## config.mk

```make
export PLATFORM = ihp-sg13g2
export DESIGN_NAME = load_store_unit
export DESIGN_NICKNAME = d
export VERILOG_FILES = /design/src/rtl/load_store_unit.sv
export SDC_FILE = /design/constraint.sdc
export NUM_CORES = 1
export LEC_CHECK = 0
export BUFFER_PORTS_ARGS = -buffer_cell sg13g2_buf_2
export CORE_MARGIN = 20
export CORE_UTILIZATION = 38
export CTS_BUF_LIST = sg13g2_buf_16
export CTS_CLUSTER_DIAMETER = 30
export CTS_CLUSTER_SIZE = 7
export DETAILED_ROUTE_END_ITERATION = 8
export GPL_ROUTABILITY_DRIVEN = 0
export GPL_TIMING_DRIVEN = 0
export MAX_ROUTING_LAYER = Metal4
export PLACE_DENSITY = 0.65
export SETUP_SLACK_MARGIN = 0.02
export SLEW_MARGIN = 20
export SYNTH_ARGS = -nofsm -noshare
export SYNTH_HDL_FRONTEND = slang
export SYNTH_SLANG_ARGS = --single-unit
```

## constraint.sdc

```tcl
create_clock -name clk -period 8.3 [get_ports clk]
set_clock_uncertainty 0.05 [all_clocks]
set_input_delay 0.83 -clock clk [delete_from_list [all_inputs] [get_ports clk]]
set_output_delay 0.83 -clock clk [all_outputs]
set_load 0.03 [all_outputs]
```

## src/rtl/load_store_unit.sv

```systemverilog
// Load/store unit: one req/ack data-bus transaction per accepted request, with
// sign/zero-extended load writeback. Optional bus timeout under `LSU_TIMEOUT_EN.
module load_store_unit #(
  parameter int unsigned TIMEOUT = 255
) (
  input  logic        clk,
  input  logic        rst,
  input  logic        memr_ie,
  input  logic        memw_ie,
  input  logic [2:0]  funct3_ie,
  input  logic [31:0] addr_ie,
  input  logic [31:0] wdata_ie,
  input  logic [4:0]  rd_ie,
  input  logic        fw_ie,
  output logic        bus_req,
  output logic        bus_we,
  output logic [31:0] bus_addr,
  output logic [3:0]  bus_be,
  output logic [31:0] bus_wdata,
  input  logic        bus_ack,
  input  logic [31:0] bus_rdata,
  output logic        mem_stall,
  output logic        wb_valid,
  output logic [4:0]  wb_rd,
  output logic        wb_fw,
  output logic [31:0] wb_data,
  output logic        misalign,
  output logic        timeout_err,
  output logic [1:0]  state_dbg
);

  localparam logic [1:0] IDLE = 2'd0;
  localparam logic [1:0] REQ  = 2'd1;
  localparam logic [1:0] WB   = 2'd2;

  if (TIMEOUT < 1 || TIMEOUT > 255) begin : g_bad_timeout
    $error("TIMEOUT must be in 1..255");
  end

  logic [1:0]  state;
  logic        req_any, is_store, aligned, accept;
  logic [3:0]  be_next;
  logic [31:0] wdata_next;
  logic        we_r, fw_r;
  logic [2:0]  f3_r;
  logic [1:0]  off_r;
  logic [29:0] addr_r;
  logic [4:0]  rd_r;
  logic [3:0]  be_r;
  logic [31:0] wdata_r;
  logic [7:0]  lane_b;
  logic [15:0] lane_h;
  logic [31:0] ld_ext;

  assign state_dbg = state;

  always_comb begin
    req_any  = memr_ie | memw_ie;
    is_store = memw_ie & ~memr_ie;
    case (funct3_ie[1:0])
      2'b00:   aligned = 1'b1;
      2'b01:   aligned = ~addr_ie[0];
      default: aligned = (addr_ie[1:0] == 2'b00);
    endcase
    accept     = ~rst & (state == IDLE) & req_any & aligned;
    be_next    = 4'b1111;
    wdata_next = wdata_ie;
    if (is_store) begin
      case (funct3_ie[1:0])
        2'b00: begin
          be_next    = 4'b0001 << addr_ie[1:0];
          wdata_next = {4{wdata_ie[7:0]}};
        end
        2'b01: begin
          be_next    = addr_ie[1] ? 4'b1100 : 4'b0011;
          wdata_next = {2{wdata_ie[15:0]}};
        end
        default: ;
      endcase
    end
  end

  always_comb begin
    lane_b = bus_rdata[{off_r, 3'b000} +: 8];
    lane_h = bus_rdata[{off_r[1], 4'b0000} +: 16];
    case (f3_r)
      3'b000:  ld_ext = {{24{lane_b[7]}}, lane_b};
      3'b001:  ld_ext = {{16{lane_h[15]}}, lane_h};
      3'b100:  ld_ext = {24'h0, lane_b};
      3'b101:  ld_ext = {16'h0, lane_h};
      default: ld_ext = bus_rdata;
    endcase
  end

  // Bus handshake: bus_req rises the cycle after acceptance and holds, with
  // addr/we/be/wdata stable, through the cycle in which bus_ack is sampled high.
  // bus_ack outside REQ is ignored. All bus outputs read zero when not in REQ.
  assign bus_req   = (state == REQ);
  assign bus_we    = bus_req & we_r;
  assign bus_addr  = bus_req ? {addr_r, 2'b00} : 32'h0;
  assign bus_be    = bus_req ? be_r : 4'h0;
  assign bus_wdata = bus_req ? wdata_r : 32'h0;
  assign mem_stall = accept | (state == REQ);

`ifdef LSU_TIMEOUT_EN
  logic [7:0] wait_cnt;
  localparam logic [7:0] TIMEOUT_LAST = 8'(TIMEOUT - 1);
`else
  assign timeout_err = 1'b0;
`endif

  always_ff @(posedge clk or posedge rst) begin
    if (rst) begin
      state    <= IDLE;
      we_r     <= 1'b0;
      fw_r     <= 1'b0;
      f3_r     <= 3'b000;
      off_r    <= 2'b00;
      addr_r   <= 30'h0;
      rd_r     <= 5'd0;
      be_r     <= 4'h0;
      wdata_r  <= 32'h0;
      wb_valid <= 1'b0;
      wb_rd    <= 5'd0;
      wb_fw    <= 1'b0;
      wb_data  <= 32'h0;
      misalign <= 1'b0;
`ifdef LSU_TIMEOUT_EN
      wait_cnt    <= 8'd0;
      timeout_err <= 1'b0;
`endif
    end else begin
      misalign <= (state == IDLE) & req_any & ~aligned;
      wb_valid <= 1'b0;
`ifdef LSU_TIMEOUT_EN
      timeout_err <= 1'b0;
`endif
      case (state)
        IDLE: begin
          if (accept) begin
            state   <= REQ;
            we_r    <= is_store;
            fw_r    <= fw_ie;
            f3_r    <= funct3_ie;
            off_r   <= addr_ie[1:0];
            addr_r  <= addr_ie[31:2];
            rd_r    <= rd_ie;
            be_r    <= be_next;
            wdata_r <= wdata_next;
`ifdef LSU_TIMEOUT_EN
            wait_cnt <= 8'd0;
`endif
          end
        end
        REQ: begin
          if (bus_ack) begin
            if (we_r) begin
              state <= IDLE;
            end else begin
              state    <= WB;
              wb_data  <= ld_ext;
              wb_rd    <= rd_r;
              wb_fw    <= fw_r;
              // x0 is never written; f0 is a real register
              wb_valid <= (rd_r != 5'd0) | fw_r;
            end
          end
`ifdef LSU_TIMEOUT_EN
          else if (wait_cnt == TIMEOUT_LAST) begin
            state       <= IDLE;
            timeout_err <= 1'b1;
            wait_cnt    <= 8'd0;
          end else begin
            wait_cnt <= wait_cnt + 8'd1;
          end
`endif
        end
        WB:      state <= IDLE;
        default: state <= IDLE;
      endcase
    end
  end

endmodule

```

==> impl_metrics.tcl <==
set metrics [dict create \
    p_clk_share_pct 40.3 \
    leakagePower_nw 874.5 \
    dieArea_sq_um 43040 \
    wl_per_cell_um 33.67 \
    vias 5143 \
    cts_tree "done" \
    start_util_pct 39.25 \
    synthMuxAreaShare_pct 17.71 \
    fillers 1452 \
    rows 43 \
    p_per_area_nw_per_um2 183.2 \
    core_area_sq_um 27150 \
    power_switching_mw 0.6603 \
    synth_area_sq_um 10660 \
    clock_sinks 120 \
    sequentialPowerShare_pct 40.2 \
    die_w_um 207.5 \
    drt_pass1_iterations 4 \
    path_cells "buf_2 -> inv_1 -> buf_1 -> buf_1 -> nand3_1 -> buf_2 -> buf_2 -> nand2_1 -> buf_2" \
    drt_first_iter_violations 287 \
    postCtsSetupBuffers 0 \
    area_delta_synth_final_pct 43.95 \
    grt_max_degree 17 \
    fin_setup_tns_ns 0 \
    nNetsFinal 985 \
    outcome "complete, but fails checks" \
    fmax_mhz 354.8 \
    ys_seq_area_share_pct 55.17 \
    r2r_slack_ns 6.74 \
    grt_pass1_vias 5642 \
    pin_count 224 \
    cp_max_fo 8 \
    synth_xor_area_share_pct 0 \
    cts-buffers-inserted 49 \
    die_h_um 207.5 \
    drv_fanout 1 \
    cts_root_buffer "buf_16" \
    p_int_mw 2.149 \
    pwr-share-comb_pct 19.5 \
    path_clk_slew_ns 0.02 \
    finalWorstPathRequiredPeriod_ns 2.818 \
    setup.worst_path.start_class "input port" \
    avgSynthCellArea_sq_um 19.52 \
    hold_viol_final 0 \
    synth-seq-cells 120 \
    slowest_delay_ns 0.25 \
    cp.required_ns 7.42 \
    cts_htree_levels 5 \
    violations "max-fanout violations" \
    synthCells 546 \
    setup_viol 0 \
    antenna_found_initial 0 \
    worst_pin_slew_ns 0.3068 \
    yosys.area_share.simple_pct 14.24 \
    path_class "in -> out" \
    synth_compound_area_share_pct 7.588 \
    yosysUniqueCellTypes 28 \
    clock_path_buffers 3 \
    setup_ws_ns 5.482 \
    via_per_inst 5.838 \
    io_buffers 220 \
    drive_gt1_share_pct 33.26 \
    drc 0 \
    hpwl_um 24000 \
    yosysWarnings 1 \
    maxSlewViolCount 0 \
    rsz0062_at_grt "no" \
    cts_resized 0 \
    holdCritPathClass "reg -> reg" \
    n_tap_cell 0 \
    relSlewSlack_pct 87.76 \
    crit_arrival_ns 1.94 \
    postRouteAntennaNets 0 \
    ir_drop_uv 2849 \
    synth_top_area_cell "dfrbpq_1" \
    fin_crit_sh_pct 33.96 \
    grt_usage_pct 12.73 \
    final_util_pct 56.50 \
    wirelength_um 29670 \
    insertion_delay_ns 0.28 \
    cpMostUsedCell "buf_2" \
    drv_cap 0 \
    n_antenna_cell 0 \
    crit_slowest_cell "buf_1" \
    endpoint_kind "output pin" \
    synth_top_area_share_pct 55.17 \
    cts_hold_buf 0 \
    synth_area_leaders "dfrbpq_1 55%, mux2_1 18%, and2_1 5.8%" \
    overflow 0 \
    synth_comb_area_leader "multiplexers" \
    swShare_pct 23.50 \
    place_ws_ns 5.485 \
    grt_pass1_wl_um 43060 \
]
-- metal layers --
metal / wire, um / track usage (%)
Metal2: 15420 / 22.44
Metal4: 598 / 0.1044
Metal3: 13650 / 15.00
Metal5: 0 / -
-- cell families (layout without fill, tap and decap cells) --
logic type / Yosys count / count (layout)
AND/OR/NAND/NOR: 171 / 171
flip-flops: 120 / 120
multiplexers: 104 / 104
buffers and inverters: 76 / 409
AO/OA/AOI/OAI: 74 / 74
other: 1 / 3
-- cells in the final DEF (no fill, tap or decap), types with 8 or more instances in the layout --
cell type | Yosys | routed
buf_1 | 25 | 81
buf_2 | 15 | 235
nand2_1 | 17 | 17
nor3_1 | 11 | 11
and2_1 | 68 | 68
nor2b_1 | 11 | 11
mux2_1 | 104 | 104
o21ai_1 | 14 | 14
buf_16 | 0 | 49
nor2_1 | 13 | 13
nand3_1 | 41 | 41
a21o_1 | 15 | 15
a21oi_1 | 17 | 17
a22oi_1 | 19 | 19
a221oi_1 | 8 | 8
dfrbpq_1 | 120 | 120
inv_1 | 30 | 38
-- worst max-delay path, delay by kind of cell --
family,cells,cell delay (ns)
buffers and inverters,7,0.96
AND/OR/NAND/NOR,2,0.15
-- metrics by stage --
| stage | hold slack (ns) | std cells | area [sq um] | power [mW] |
|---|---|---|---|---|
| after floorplan | 0.2481 | 548 | 10670 | 1.467 |
| after detailed placement | 0.2429 | 824 | 13070 | 1.686 |
| final | 0.2453 | 881 | 15340 | 2.810 |
| after global routing | 0.2635 | 881 | 15340 | 2.911 |
| after CTS | 0.2493 | 881 | 15340 | 2.827 |
| after global placement | 0.2421 | 768 | 12670 | 1.663 |
-- synth_stat cells (all sizes together) --
| cell | count |
|---|---|
| a21o | 15 |
| a21oi | 18 |
| a221oi | 8 |
| a22oi | 19 |
| and2 | 68 |
| and3 | 1 |
| buf | 44 |
| dfrbpq | 120 |
| inv | 32 |
| mux2 | 104 |
| nand2 | 17 |
| nand2b | 2 |
| nand3 | 41 |
| nand3b | 1 |
| nor2 | 13 |
| nor2b | 12 |
| nor3 | 11 |
| nor4 | 2 |
| o21ai | 14 |
| or2 | 3 |
| tielo | 1 |
-- state kept, by name (all words and copies together) (netlist names) --
register,flops
off_r,2
be_r,4
fw_r,1
wb_valid,1
wb_fw,1
addr_r,30
wdata_r,32
f3_r,3
wb_data,32
state_dbg,2
wb_rd,5
we_r,1
misalign,1
rd_r,5
-- power by group through the flow --
stage	Sequential, mW	Clock (mW)	Combinational, mW
finish	1.13	1.13	0.548
global route	1.15	1.17	0.590
CTS	1.13	1.14	0.553
detailed placement	1.13	0	0.553
global placement	1.14	0	0.526
floorplan	1.20	0	0.266
-- final cells by class --
| cell class | count | area [sq um] | share of cell area [%] |
|---|---|---|---|
| clock inverter | 8 | 43.55 | 0.2839 |
| clock buffer | 49 | 2223 | 14.49 |
| sequential | 120 | 5879 | 38.33 |
| tie | 3 | 21.77 | 0.1419 |
| inverter | 32 | 181.4 | 1.183 |
| buffer | 44 | 375.6 | 2.449 |
| timing repair buffer | 276 | 2402 | 15.66 |
| multi-input combinational | 349 | 4213 | 27.47 |
-- final timing paths --
path / from / to / cells after the start
max in group asynchronous: rst / wdata_r[19]$_DFFE_PP0P_ / 6
setup reg to reg: state_dbg[1]$_DFFE_PP0P_ / wb_data[16]$_DFFE_PP0P_ / 10
hold / removal: state_dbg[1]$_DFFE_PP0P_ / misalign$_DFF_PP0_ / 1
min in group asynchronous: rst / wb_rd[4]$_DFFE_PP0P_ / 3
hold reg to reg: state_dbg[1]$_DFFE_PP0P_ / misalign$_DFF_PP0_ / 1
setup / recovery: rst / mem_stall / 9
Note: power is estimated with default switching activity, not from simulation.
